$ cat config.mk
export PLATFORM = asap7
export DESIGN_NAME = button_handler
export DESIGN_NICKNAME = d
export VERILOG_FILES = /design/src/rtl/button_pkg.sv /design/src/rtl/button_handler_debounce.sv /design/src/rtl/button_handler.sv
export SDC_FILE = /design/constraint.sdc
export NUM_CORES = 1
export LEC_CHECK = 0
export BUFFER_PORTS_ARGS = -buffer_cell BUFx2_ASAP7_75t_R
export CAP_MARGIN = 30
export CORE_ASPECT_RATIO = 0.7
export CORE_MARGIN = 0.75
export CORE_UTILIZATION = 25
export CORNER = TC
export DETAILED_ROUTE_END_ITERATION = 8
export GPL_ROUTABILITY_DRIVEN = 1
export PLACE_DENSITY = 0.55
export SLEW_MARGIN = 20
export SYNTH_ARGS = -nofsm -noshare
export SYNTH_HDL_FRONTEND = slang
export SYNTH_SLANG_ARGS = --single-unit
$ cat constraint.sdc
# times in ps, capacitances in fF
create_clock -name clk -period 545 [get_ports clk]
set_input_delay 109 -clock clk [delete_from_list [all_inputs] [get_ports clk]]
set_output_delay 109 -clock clk [all_outputs]
set_load 5 [all_outputs]
$ cat src/rtl/button_pkg.sv
// Shared types for the button handler: read FSM states and the code-width helper.
package button_pkg;

  typedef enum logic [1:0] {
    IDLE  = 2'd0,
    HOLD  = 2'd1,
    CLEAR = 2'd2
  } rd_state_e;

  // Width of a press code: channel index+1, with 0 reserved for "none".
  function automatic int cw_of(input int n_btn);
    return $clog2(n_btn + 1);
  endfunction

endpackage

$ cat src/rtl/button_handler_debounce.sv
// One button channel: 2-flop synchroniser, pulse_en-paced debounce counter,
// accepted (stable) level and a one-clk press pulse on a stable 0->1 change.
module btn_debounce #(
  parameter int DEB_TICKS = 4
) (
  input  logic clk_i,
  input  logic clr_i,
  input  logic pulse_en_i,
  input  logic btn_i,
  output logic press_o
);

  localparam int CNTW = (DEB_TICKS > 1) ? $clog2(DEB_TICKS) : 1;
  localparam logic [CNTW-1:0] LAST = CNTW'(DEB_TICKS - 1);

  logic            sync1_q, sync2_q;
  logic            stable_q, stable_d;
  logic            press_q, press_d;
  logic [CNTW-1:0] cnt_q, cnt_d;

  assign press_o = press_q;

  // Debounce next state: any agreement with the stable level restarts the count.
  always_comb begin
    cnt_d    = cnt_q;
    stable_d = stable_q;
    press_d  = 1'b0;
    if (sync2_q == stable_q) begin
      cnt_d = '0;
    end else if (pulse_en_i) begin
      if (cnt_q == LAST) begin
        stable_d = ~stable_q;
        cnt_d    = '0;
        press_d  = ~stable_q;
      end else begin
        cnt_d = cnt_q + CNTW'(1);
      end
    end else begin
      cnt_d = cnt_q;
    end
  end

  // Synchroniser and debounce state registers.
  always_ff @(posedge clk_i or posedge clr_i) begin
    if (clr_i) begin
      sync1_q  <= 1'b0;
      sync2_q  <= 1'b0;
      stable_q <= 1'b0;
      cnt_q    <= '0;
      press_q  <= 1'b0;
    end else begin
      sync1_q  <= btn_i;
      sync2_q  <= sync1_q;
      stable_q <= stable_d;
      cnt_q    <= cnt_d;
      press_q  <= press_d;
    end
  end

endmodule

$ cat src/rtl/button_handler.sv
// Debounced button press latch with a three-step processor read handshake.
// Define BTN_FIFO_EN to queue presses in a FIFO_DEPTH-entry FIFO instead of one code register.
module button_handler
  import button_pkg::*;
#(
  parameter int         N_BTN      = 3,
  parameter int         DEB_TICKS  = 4,
  parameter logic [2:0] RD_OFFSET  = 3'b001,
  parameter int         FIFO_DEPTH = 4,
  localparam int        CW         = cw_of(N_BTN)
) (
  input  logic             clk,
  input  logic             clr,
  input  logic             pulse_en,
  input  logic [31:0]      addr,
  input  logic [N_BTN-1:0] buttons,
  output logic [CW-1:0]    btn_val,
  output logic             btn_valid,
  output logic             btn_ovf
);

  logic [N_BTN-1:0] press_s;
  logic [CW-1:0]    win_code_s;
  logic             any_press_s, multi_s, rd_hit_s, consume_s, drop_s;
  logic [CW-1:0]    val_d, btn_val_q;
  logic             btn_valid_q, btn_ovf_q, ovf_d;
  rd_state_e        state_q, state_d;
  logic             addr_unused_s;

  assign addr_unused_s = ^{addr[31:24], addr[22:3]};

  for (genvar g = 0; g < N_BTN; g++) begin : g_deb
    btn_debounce #(.DEB_TICKS(DEB_TICKS)) u_deb (
      .clk_i      (clk),
      .clr_i      (clr),
      .pulse_en_i (pulse_en),
      .btn_i      (buttons[g]),
      .press_o    (press_s[g])
    );
  end

  assign any_press_s = |press_s;
  assign multi_s     = |(press_s & (press_s - N_BTN'(1)));
  assign rd_hit_s    = addr[23] && (addr[2:0] == RD_OFFSET);

  // Lowest-index press wins; scanning downwards leaves the lowest one last.
  always_comb begin
    win_code_s = '0;
    for (int i = N_BTN - 1; i >= 0; i--) begin
      if (press_s[i]) begin
        win_code_s = CW'(i + 1);
      end else begin
        win_code_s = win_code_s;
      end
    end
  end

  // Read FSM; consume_s marks the CLEAR->IDLE step that retires the pending code.
  always_comb begin
    state_d   = state_q;
    consume_s = 1'b0;
    if (pulse_en) begin
      case (state_q)
        IDLE:    state_d = rd_hit_s ? HOLD : IDLE;
        HOLD:    state_d = CLEAR;
        CLEAR: begin
          state_d   = IDLE;
          consume_s = 1'b1;
        end
        default: state_d = IDLE;
      endcase
    end else begin
      state_d = state_q;
    end
  end

`ifdef BTN_FIFO_EN
  localparam int PW = $clog2(FIFO_DEPTH) + 1;

  logic [CW-1:0] mem_q [FIFO_DEPTH];
  logic [PW-1:0] wr_ptr_q, wr_ptr_d, rd_ptr_q, rd_ptr_d;
  logic          empty_s, full_s, pop_s, push_s;

  assign empty_s = (wr_ptr_q == rd_ptr_q);
  assign full_s  = (wr_ptr_q[PW-1] != rd_ptr_q[PW-1]) &&
                   (wr_ptr_q[PW-2:0] == rd_ptr_q[PW-2:0]);
  assign pop_s   = consume_s && !empty_s;
  assign push_s  = any_press_s && (!full_s || pop_s);
  assign drop_s  = multi_s || (any_press_s && !push_s);

  // Pointer update and look-ahead of the head so btn_val tracks the queue with no lag.
  always_comb begin
    wr_ptr_d = wr_ptr_q + (push_s ? PW'(1) : PW'(0));
    rd_ptr_d = rd_ptr_q + (pop_s ? PW'(1) : PW'(0));
    if (rd_ptr_d == wr_ptr_d) begin
      val_d = '0;
    end else if (push_s && (wr_ptr_q == rd_ptr_d)) begin
      val_d = win_code_s;
    end else begin
      val_d = mem_q[rd_ptr_d[PW-2:0]];
    end
  end

  // Queue storage.
  always_ff @(posedge clk) begin
    if (push_s) begin
      mem_q[wr_ptr_q[PW-2:0]] <= win_code_s;
    end else begin
      mem_q[wr_ptr_q[PW-2:0]] <= mem_q[wr_ptr_q[PW-2:0]];
    end
  end

  // Queue pointers.
  always_ff @(posedge clk or posedge clr) begin
    if (clr) begin
      wr_ptr_q <= '0;
      rd_ptr_q <= '0;
    end else begin
      wr_ptr_q <= wr_ptr_d;
      rd_ptr_q <= rd_ptr_d;
    end
  end
`else
  localparam int fifo_depth_unused = FIFO_DEPTH;

  assign drop_s = multi_s || (any_press_s && (state_q != IDLE));

  // Single code register: newest press in IDLE overwrites, a read retires it.
  always_comb begin
    val_d = btn_val_q;
    if (any_press_s && (state_q == IDLE)) begin
      val_d = win_code_s;
    end else if (consume_s) begin
      val_d = '0;
    end else begin
      val_d = btn_val_q;
    end
  end
`endif

  // A drop in the same cycle as a completed read still leaves the flag set.
  always_comb begin
    ovf_d = btn_ovf_q;
    if (drop_s) begin
      ovf_d = 1'b1;
    end else if (consume_s) begin
      ovf_d = 1'b0;
    end else begin
      ovf_d = btn_ovf_q;
    end
  end

  // Output and FSM registers.
  always_ff @(posedge clk or posedge clr) begin
    if (clr) begin
      state_q     <= IDLE;
      btn_val_q   <= '0;
      btn_valid_q <= 1'b0;
      btn_ovf_q   <= 1'b0;
    end else begin
      state_q     <= state_d;
      btn_val_q   <= val_d;
      btn_valid_q <= (val_d != '0);
      btn_ovf_q   <= ovf_d;
    end
  end

  assign btn_val   = btn_val_q;
  assign btn_valid = btn_valid_q;
  assign btn_ovf   = btn_ovf_q;

endmodule

# Word-level counts from Yosys, hierarchy flattened
# Cells that the tools add are included.
[totals] output_inout_bits=4 reg_bits=24 word_cells=84 inputBits=38
[classes] muxes=29 eq_ne=9 bitwise_logic=7 reduce_logical=16 add_sub_neg=4
[op_table] operator="$mux W2" count=14
[op_table] operator="$mux W1" count=14
[op_table] operator="$reduce_bool A2 Y1" count=6
[op_table] operator="$reduce_and A3 Y1" count=3
[op_table] operator="$eq A2 B2 Y1 const B" count=4
[op_table] operator="$add A2 B1 Y2 const B" count=3
[op_table] operator="$not A1 Y1" count=6
[op_table] operator="$reduce_or A3 Y1" count=2
[op_table] operator="$pmux W2 S2" count=1
[op_table] operator="$and A3 B3 Y3" count=1
[op_table] operator="$eq A1 B1 Y1" count=3
[op_table] operator="$eq A3 B1 Y1 const B" count=1
[op_table] operator="$logic_and A1 B1 Y1" count=3
[op_table] operator="$sub A3 B1 Y3 const B" count=1
[op_table] operator="$eq A2 B1 Y1 const B" count=1
[op_table] operator="$logic_not A2 Y1" count=1
[op_table] operator="$logic_or A1 B1 Y1" count=1

# Depth between registers and ports, before layout
# Gate-level depths: netlist (run 1).
[depth] word_depth=6 depth_mapped=4 mapped_depth_nobuf=4

# By module
# A second synthesis (run 1) with hierarchy kept.
[unflattened] hier_cells=106 hier_area_um2=15.878
[modules_own_cells] module="btn_debounce" n_inst=3 area_each_um2=3.689 cells_per_inst=23 seq_area_each_um2=2.274
[modules_own_cells] module="button_handler" n_inst=1 area_each_um2=4.811 cells_per_inst=37 seq_area_each_um2=2.274

# Worst setup path before layout (run 1)
# Ideal clock, no wire load.
[synth_path] path_type="input port to flip-flop" startpoint="input pulse_en" endpoint="register g_deb[0].u_deb.stable_q" t_arrival_ps=193.1 slack_ps=333.1 cell_stages=4 required_time_ps=526.2 path_buffers=0 setup_time_ps=18.8 path_cell_list="INVx1 > OR3x1 > NAND2x1 > OA21x2"
[synth_via] elab_chain_cells=1
[synth_rtl] item="from (decl)" line="button_handler.sv:14" text="input logic pulse_en,"
[synth_rtl] item="$reduce_and A3 Y1 (no source line)"
[synth_rtl] item="to (signal assigned)" line="button_handler_debounce.sv:54" text="stable_q <= stable_d;"
[synth_rtl] item="to (decl)" line="button_handler_debounce.sv:17" text="logic stable_q, stable_d;"
# No other way between the ends.
# A chain may end at the register's enable or synchronous reset.

# Worst setup path after layout (run 1)
[layout_path] startpoint="register btn_val_q[1] (netlist: btn_val[1])" endpoint="output btn_val[1]"
[layout_rtl] item="from (decl)" line="button_handler.sv:25" text="logic [CW-1:0] val_d, btn_val_q;"
[layout_rtl] item="from (signal assigned)" line="button_handler.sv:162" text="btn_val_q <= val_d;"
[layout_rtl] item="to (decl)" line="button_handler.sv:17" text="output logic [CW-1:0] btn_val,"
# No word-level cell between the ends.

==> results of run 1 <==
-- cells in the mapped netlist, types with 2 or more instances --
| library cell | instances | share of area (%) |
|---|---|---|
| AO21x1 | 6 | 3.4 |
| DFFASRHQNx1 | 24 | 58 |
| OA21x2 | 5 | 3.3 |
| INVx1 | 21 | 5.9 |
| OAI21x1 | 2 | 1.5 |
| AND2x2 | 4 | 2.2 |
| XOR2x2 | 3 | 3.1 |
| OR3x1 | 4 | 2.2 |
| XNOR2x2 | 3 | 3.1 |
| NAND2x1 | 6 | 3.4 |
| AND3x1 | 9 | 5.1 |
| NOR2x1 | 2 | 1.1 |
-- kinds of logic (layout without fill, tap and decap cells) --
| group | count (synthesis) | in the layout | synth area share [%] |
|---|---|---|---|
| DFF | 24 | 24 | 58.5 |
| other | 1 | 24 | 0.281 |
| AOI/OAI and AO/OA | 15 | 15 | 10.2 |
| and+or+nand+nor | 29 | 29 | 17.6 |
| xor gates and xnor gates | 6 | 6 | 6.19 |
| buffers and inverters | 22 | 38 | 6.37 |
| adders and majority gates | 1 | 1 | 0.843 |
-- final timing paths --
check	slack, ps	cells past startpoint	endpoint
max reg2reg	339	3	btn_valid
max	265	2	btn_val[1]
min reg2reg	44	1	g_deb[0].u_deb.sync2_q
min	44	1	g_deb[0].u_deb.sync2_q
max in group asynchronous	405	2	btn_val[0]
min in group asynchronous	102	2	g_deb[2].u_deb.sync1_q
-- registers in the layout (all words and copies together), names as in the netlist --
register,count
g_deb.u_deb.cnt_q,6
g_deb.u_deb.press_o,3
g_deb.u_deb.stable_q,3
g_deb.u_deb.sync1_q,3
g_deb.u_deb.sync2_q,3
btn_val,2
state_q,2
btn_ovf,1
btn_valid,1
-- metrics by stage --
step	hold slack (ps)	instances	setup slack [ps]	total power [W]
after global routing	46.0	185	258	0.000163
after detailed placement	47.1	181	262	0.000135
after CTS	44.6	185	263	0.000157
after floorplan	46.6	121	333	0.000125
after global placement	47.0	181	263	0.000134
final	44.3	185	265	0.000156
-- per-layer routing --
layer	global-route usage, %	vias up	routed length [um]
M6	0	0	0
M4	1.84	12	21
M3	6.29	46	102
M1	-	363	-
M2	7.93	514	95
M5	0.813	0	7
M7	0	-	0
-- worst reg2reg max path, delay by kind of cell (launching register included) --
kind | cells | stage delay (ps)
DFF | 1 | 90
AOI/OAI and AO/OA | 1 | 46
and+or+nand+nor | 2 | 61
-- area by class of cell --
type | count | area [sq um]
repair buffers | 13 | 0.948
clock inverters | 1 | 0.0729
fillers | 298 | 41.8
flip-flops and latches | 24 | 9.10
clock buffers | 3 | 0.219
well taps | 48 | 1.40
inverters | 21 | 0.919
tie cells | 24 | 1.05
multi-input cells | 51 | 5.42
-- power by group through the flow --
stage	sequential [W]	combinational, W	clock, W
detailed placement	0.0000732	0.0000617	0
floorplan	0.0000718	0.0000534	0
global placement	0.0000729	0.0000611	0
global route	0.0000730	0.0000649	0.0000249
CTS	0.0000717	0.0000621	0.0000236
finish	0.0000716	0.0000616	0.0000227
==> flow_summary.toml, run 1 <==
[routing]
viasPerCell = 5.05
wl_um = 226
drc = 0
vias = 935
drt-initial-drc-count = 15
antenna_left = 0
wl_per_cell_um = 1.22
drt_first_pass_iters = 4

[hold_path]
hp-class = "reg2reg"
hp-start = "g_deb[0].u_deb.sync1_q"

[worst_setup_path]
cp_max_fo = 2
timing.rr.start = "state_q[0]"
cp_top_family = "flip-flops"
max_stage_delay_ps = 72
startpoint = "btn_val[1]"
worstSetupStartpointType = "flip-flop"
setup.worst_path.end_class = "output pin"
crit_type = "reg2out"
worst_ep_required_time_ps = 436
crit_chain = "INVx1 > BUFx2"
arrival_ps = 171
crit_slowest_cell = "DFFASRHQNx1"
worst-path-buf-inv = 2

[placed_design]
port_buffers = 13
place.gp.congestion = 0.548
hpwlAfterDp_um = 165
post_dp_cell_area_sq_um = 18.8

[timing]
skew_ps = 4.79
min_period_ps = 280
setup_tns_ps = 0
grt_setup_unrepaired = "false"
slew_headroom_pct = 35.6
finalSetupViolations = 0
final_hold_viol_count = 0
fmax_mhz = 3570
worst_pin_slew_ps = 206
fin_crit_sh_pct = 51.4
drv_slew = 0

[floorplan]
core_area_sq_um = 60.9
die_w_um = 10.9
initial_utilization_pct = 25.6
die_h_um = 8.10
ios = 42
rows = 24
dieArea_sq_um = 88.5

[layout]
final_cell_mix = "24 x DFFASRHQNx1, 24 x TIEHIx1, 21 x INVx1"
utilization_pct = 31.4
drive_gt1_share_pct = 26.3
area_growth_pct = 23.0
final_area_sq_um = 19.1
antenna_cells = 0
layout.nets = 176

[power_and_ir_drop]
powerDensity_nw_per_um2 = 8150
pwr-share-seq_pct = 45.9
p_clk_share_pct = 14.6
peakVddDrop_mv = 1.99
p_leak_nw = 11.2
swShare_pct = 34.8
switchingPower_w = 0.0000542
p_int_w = 0.000102
combPwrFrac_pct = 39.5

[cts]
cts_htree_levels = 1
clk_pin_slew_ps = 43
clock-root-buffer = "BUFx2"
cts_num_sinks = 24
clock_latency_ps = 50
cts.repair.resized = 0
cts_buffers = 3
cts_buffer_depth = 2
cts_setup_buffers = 0
tritoncts = "done"
hold_buffers = 0

[global_route]
grt-ovfl-total = 0
grt_pass1_vias = 873
grt_max_degree = 25
grtUsageTotal_pct = 3.45
grt_pass1_wl_um = 389

[synthesis]
ys_seq_elements = 24
syn_avg_cell_area_sq_um = 0.159
async_reset_ff_share_pct = 100
synth_area_sq_um = 15.6
synth_cell_type_count = 21
ys_warn_count = 1
yosysSeqAreaShare_pct = 58.5
synth_ff_type = "DFFASRHQNx1"
netlist_instances = 98

[run_status]
status = "completed"

[run]
drv_cap = 0
No activity file was read; power rests on OpenSTA's default activity.
==> run 2: changes to the inputs <==
- PLACE_DENSITY: 0.55 -> 0.56
- clock period: 545 -> 250 ps (I/O delays scaled with it)
==> run 2 against run 1 <==
Sequential share of layout area down 1.1 points. Final area up 2.4%. Power is 120% higher. Combinational power rose by 120%. Clock power is 120% higher. Critical path type unchanged. Wire length is 2.2% higher. Core utilization increased by 0.77 points. Flip-flop and latch count unchanged. Die area unchanged. Via count is 1.1% higher. Clock-buffer cell count did not move. Non-clock buffer count is 6 higher.
==> flow_summary.toml, run 2 (synthesis results as in run 1) <==
[power_and_ir_drop]
p_int_w = 0.000223
peakVddDrop_mv = 4.71
combPwrFrac_pct = 40.0
powerDensity_nw_per_um2 = 17500
switchingPower_w = 0.000119
p_clk_share_pct = 14.5
swShare_pct = 34.8
p_leak_nw = 11.6
pwr-share-seq_pct = 45.5

[floorplan]
rows = 24
initial_utilization_pct = 25.6
die_h_um = 8.10
core_area_sq_um = 60.9
dieArea_sq_um = 88.5
ios = 42
die_w_um = 10.9

[placed_design]
hpwlAfterDp_um = 179
port_buffers = 13
place.gp.congestion = 0.537

[worst_setup_path]
setup.worst_path.end_class = "output pin"
worst_ep_required_time_ps = 200
crit_type = "reg2out"
cp_max_fo = 2
worst-path-buf-inv = 2
cp_top_family = "flip-flops"
max_stage_delay_ps = 72
worstSetupStartpointType = "flip-flop"
crit_slowest_cell = "DFFASRHQNx1"
crit_chain = "INVx1 > BUFx2"
arrival_ps = 171

[layout]
area_growth_pct = 26.0
multi_input_area_sq_um = 5.42
largest-register = "g_deb.u_deb.cnt_q"
layout.nets = 182
utilization_pct = 32.2
n_fill_cell = 298
final_cell_mix = "24 x DFFASRHQNx1, 24 x TIEHIx1, 21 x INVx1"
drive_gt1_share_pct = 29.4
largest_register_ffs = 6
regArea_sq_um = 9.10
antenna_cells = 0

[routing]
route.layer.m2.wl_um = 94
drc = 0
drt_first_pass_iters = 4
viasPerCell = 4.95
dr_wl_m3_um = 115
drt-initial-drc-count = 43
wl_m4_um = 17
wl_per_cell_um = 1.21
wl_um = 231
antenna_left = 0
vias = 945

[cts]
tritoncts = "done"
cts_buffers = 3
clock_latency_ps = 49
clk_pin_slew_ps = 42
cts_num_sinks = 24
cts_htree_levels = 1
cts_buffer_depth = 2
clock-root-buffer = "BUFx2"

[timing]
fin_crit_sh_pct = 88.3
min_period_ps = 221
finalSetupViolations = 0
fmax_mhz = 4530
worst_pin_slew_ps = 61.7
skew_ps = 3.23
slew_headroom_pct = 80.7
setup_tns_ps = 0
final_hold_viol_count = 0
grt_setup_unrepaired = "false"
drv_slew = 0

[global_route]
grt_pass1_wl_um = 414
grt-ovfl-total = 0
grt_max_degree = 20
grt_pass1_vias = 995
grtUsageTotal_pct = 3.55

[hold_path]
hp-class = "in2reg"

[run]
drv_cap = 0

[run_status]
status = "completed"
==> run 2: changes by cell type in the layout (fill, tap and decap cells not counted) <==
cell | previous run | this run
BUFx3 | 0 | 2
BUFx2 | 16 | 20
==> run 2: stage by stage <==
step	cells	total power, W	hold WS [ps]	worst slack, ps	instance area, sq um
3_5_place_dp	183	0.000295	47.4	48.1	19.0
5_1_grt	191	0.000356	3.44	22.6	19.6
3_3_place_gp	183	0.000292	47.1	49.5	19.0
6_report	191	0.000342	8.93	29.3	19.6
2_1_floorplan	121	0.000273	39.6	59.5	16.6
4_1_cts	191	0.000345	6.81	28.1	19.6
==> run 2: cell type report <==
type	count	share of cell area, %
Clock buffer	3	1.12
Clock inverter	1	0.372
Inverter	21	4.69
Multi-Input combinational cell	51	27.7
Sequential cell	24	46.4
Tap cell	48	7.14
Tie cell	24	5.36
Timing Repair Buffer	19	7.22
==> run 2: metal layers <==
metal | share of wire (%) | global-route usage [%]
M3 | 50 | 7.10
M7 | 0 | 0
M6 | 0 | 0
M2 | 41 | 7.60
M4 | 7.4 | 2.02
M5 | 1.7 | 0.478
==> run 2: power by group through the flow <==
stage	sequential [W]	clock (W)	combinational, W
final	0.000156	0.0000495	0.000137
after detailed placement	0.000160	0	0.000136
after CTS	0.000156	0.0000514	0.000137
after global routing	0.000158	0.0000545	0.000144
after floorplan	0.000157	0	0.000116
after global placement	0.000159	0	0.000134
==> run 2: worst reg2reg max path, stage by stage, from the launching register on <==
cell         delay [ps]
DFFASRHQNx1          90
NAND2x1              38
OA222x2              46
OR2x6                22
==> run 2: what timing repair did <==
action	4_1_cts	5_1_grt
endpoints found under the hold margin	8	0
hold buffers	4	0
setup buffers	0	0
resized for setup	0	0
==> run 2: path summary, 6_finish.rpt <==
| path | startpoint | endpoint | slack, ps | cells past startpoint |
|---|---|---|---|---|
| max | btn_val[1] | btn_val[1] | 29 | 2 |
| max reg2reg | state_q[0] | btn_valid | 44 | 3 |
| min reg2reg | g_deb[0].u_deb.sync1_q | g_deb[0].u_deb.sync2_q | 44 | 1 |
| min in group asynchronous | clr | g_deb[1].u_deb.sync1_q | 16 | 3 |
| min | buttons[2] | g_deb[2].u_deb.sync1_q | 9 | 2 |
| max in group asynchronous | clr | btn_ovf | 163 | 4 |
==> run 3: changes to the inputs <==
- BUFFER_PORTS_ARGS: -buffer_cell BUFx2_ASAP7_75t_R -> not set
- DONT_BUFFER_PORTS: not set -> 1
- PLACE_DENSITY: 0.56 -> 0.49
- clock period: 250 -> 260 ps (I/O delays scaled with it)
==> run 3 against run 2 <==
Flip-flop and latch count did not move. Register-to-register slack better by 10 ps. Wire length down 0.43%. Sequential share of layout area rose by 2.2 points. Largest cell class unchanged.
==> flow_summary.toml, run 3 (synthesis results as in run 1) <==
[run_status]
status = "completed"

[worst_setup_path]
max_stage_delay_ps = 71
crit_slowest_cell = "DFFASRHQNx1"
arrival_ps = 157
cp_max_fo = 2
worst-path-buf-inv = 1
worstSetupStartpointType = "flip-flop"
worst_ep_required_time_ps = 208
cp_top_family = "flip-flops"
crit_type = "reg2out"
crit_chain = "INVx1"
setup.worst_path.end_class = "output pin"

[global_route]
grt_max_degree = 25
use_m4_pct = 1.70
grt_pass1_wl_um = 392
grt-ovfl-total = 0
grt_use_m2_pct = 8.02
grtUsageTotal_pct = 3.45
use_m3_pct = 6.50
grt_pass1_vias = 887
globalRoute.busiestLayer = "M2"

[routing]
wl_per_cell_um = 1.28
drt-initial-drc-count = 25
drc = 0
vias = 890
drt_first_pass_iters = 2
viasPerCell = 4.97
antenna_left = 0
wl_um = 230

[floorplan]
die_h_um = 8.10
ios = 42
initial_utilization_pct = 25.6
core_area_sq_um = 60.9
dieArea_sq_um = 88.5
die_w_um = 10.9
rows = 24

[cts]
cts_num_sinks = 24
tritoncts = "done"
cts_htree_levels = 1
cts.repair.resized = 0
clk_pin_slew_ps = 40
cts_buffer_depth = 2
cts_buffers = 3
clock-root-buffer = "BUFx2"
clock_latency_ps = 49

[layout]
largest_register_ffs = 6
area_growth_pct = 20.2
final_area_sq_um = 18.7
largest-register = "g_deb.u_deb.cnt_q"
antenna_cells = 0
drive_gt1_share_pct = 22.9
utilization_pct = 30.7
layout.nets = 171
final_cell_mix = "24 x DFFASRHQNx1, 24 x TIEHIx1, 21 x INVx1"

[run]
drv_cap = 0

[timing]
fmax_mhz = 4790
min_period_ps = 209
drv_slew = 0
finalSetupViolations = 0
slew_headroom_pct = 75.4
setup_tns_ps = 0
worst_pin_slew_ps = 78.7
finalWorstSetupSlack_ps = 51.1
fin_crit_sh_pct = 80.3
grt_setup_unrepaired = "false"
skew_ps = 4.94
final_hold_viol_count = 0

[placed_design]
place_ws_ps = 57.6
port_buffers = 0
hpwlAfterDp_um = 162
post_dp_cell_area_sq_um = 18.0
place.gp.congestion = 0.523

[power_and_ir_drop]
total_power_w = 0.000312
p_leak_nw = 10.7
peakVddDrop_mv = 3.49
powerDensity_nw_per_um2 = 16700

[hold_path]
hp-class = "in2reg"
==> run 3: final cells by class <==
class,count,area (sq um)
clock buffer,3,0.219
fill,289,42.2
inverter,21,0.919
multi-input combinational,51,5.42
sequential,24,9.10
tap,48,1.40
tie,24,1.05
timing repair buffer,8,0.598
==> run 3: metal layers <==
metal	wire [um]	share of wire (%)
M2	107	47
M5	3	1.3
M3	107	47
M7	0	0
M6	0	0
M4	12	5.2
==> run 3: final timing paths <==
kind	slack, ps	cells after the start	endpoint	from
worst max register to register	54	3	btn_valid	state_q[0]
worst min register to register	45	1	g_deb[0].u_deb.sync2_q	g_deb[0].u_deb.sync1_q
min in group asynchronous	7	2	g_deb[2].u_deb.stable_q	clr
max in group asynchronous	225	2	g_deb[0].u_deb.press_o	clr
worst min-delay path	5	2	state_q[0]	addr[1]
worst max-delay path	51	1	btn_val[1]	btn_val[1]
==> run 3: through the flow <==
step,std cells,hold slack [ps]
2_1_floorplan,121,41.6
3_3_place_gp,169,41.7
3_5_place_dp,169,41.7
4_1_cts,179,2.24
5_1_grt,179,0.128
6_report,179,4.95
==> run 3: what timing repair did <==
item / 4_1_cts / 5_1_grt
setup buffers: 0 / 0
hold buffers: 7 / 0
hold endpoints to repair: 5 / 0
==> run 3: report_power, final <==
part	total (W)	switching (W)	internal [W]
Combinational	0.000119	0.0000538	0.0000650
Sequential	0.000150	0.0000222	0.000128
Clock	0.0000432	0.0000311	0.0000121
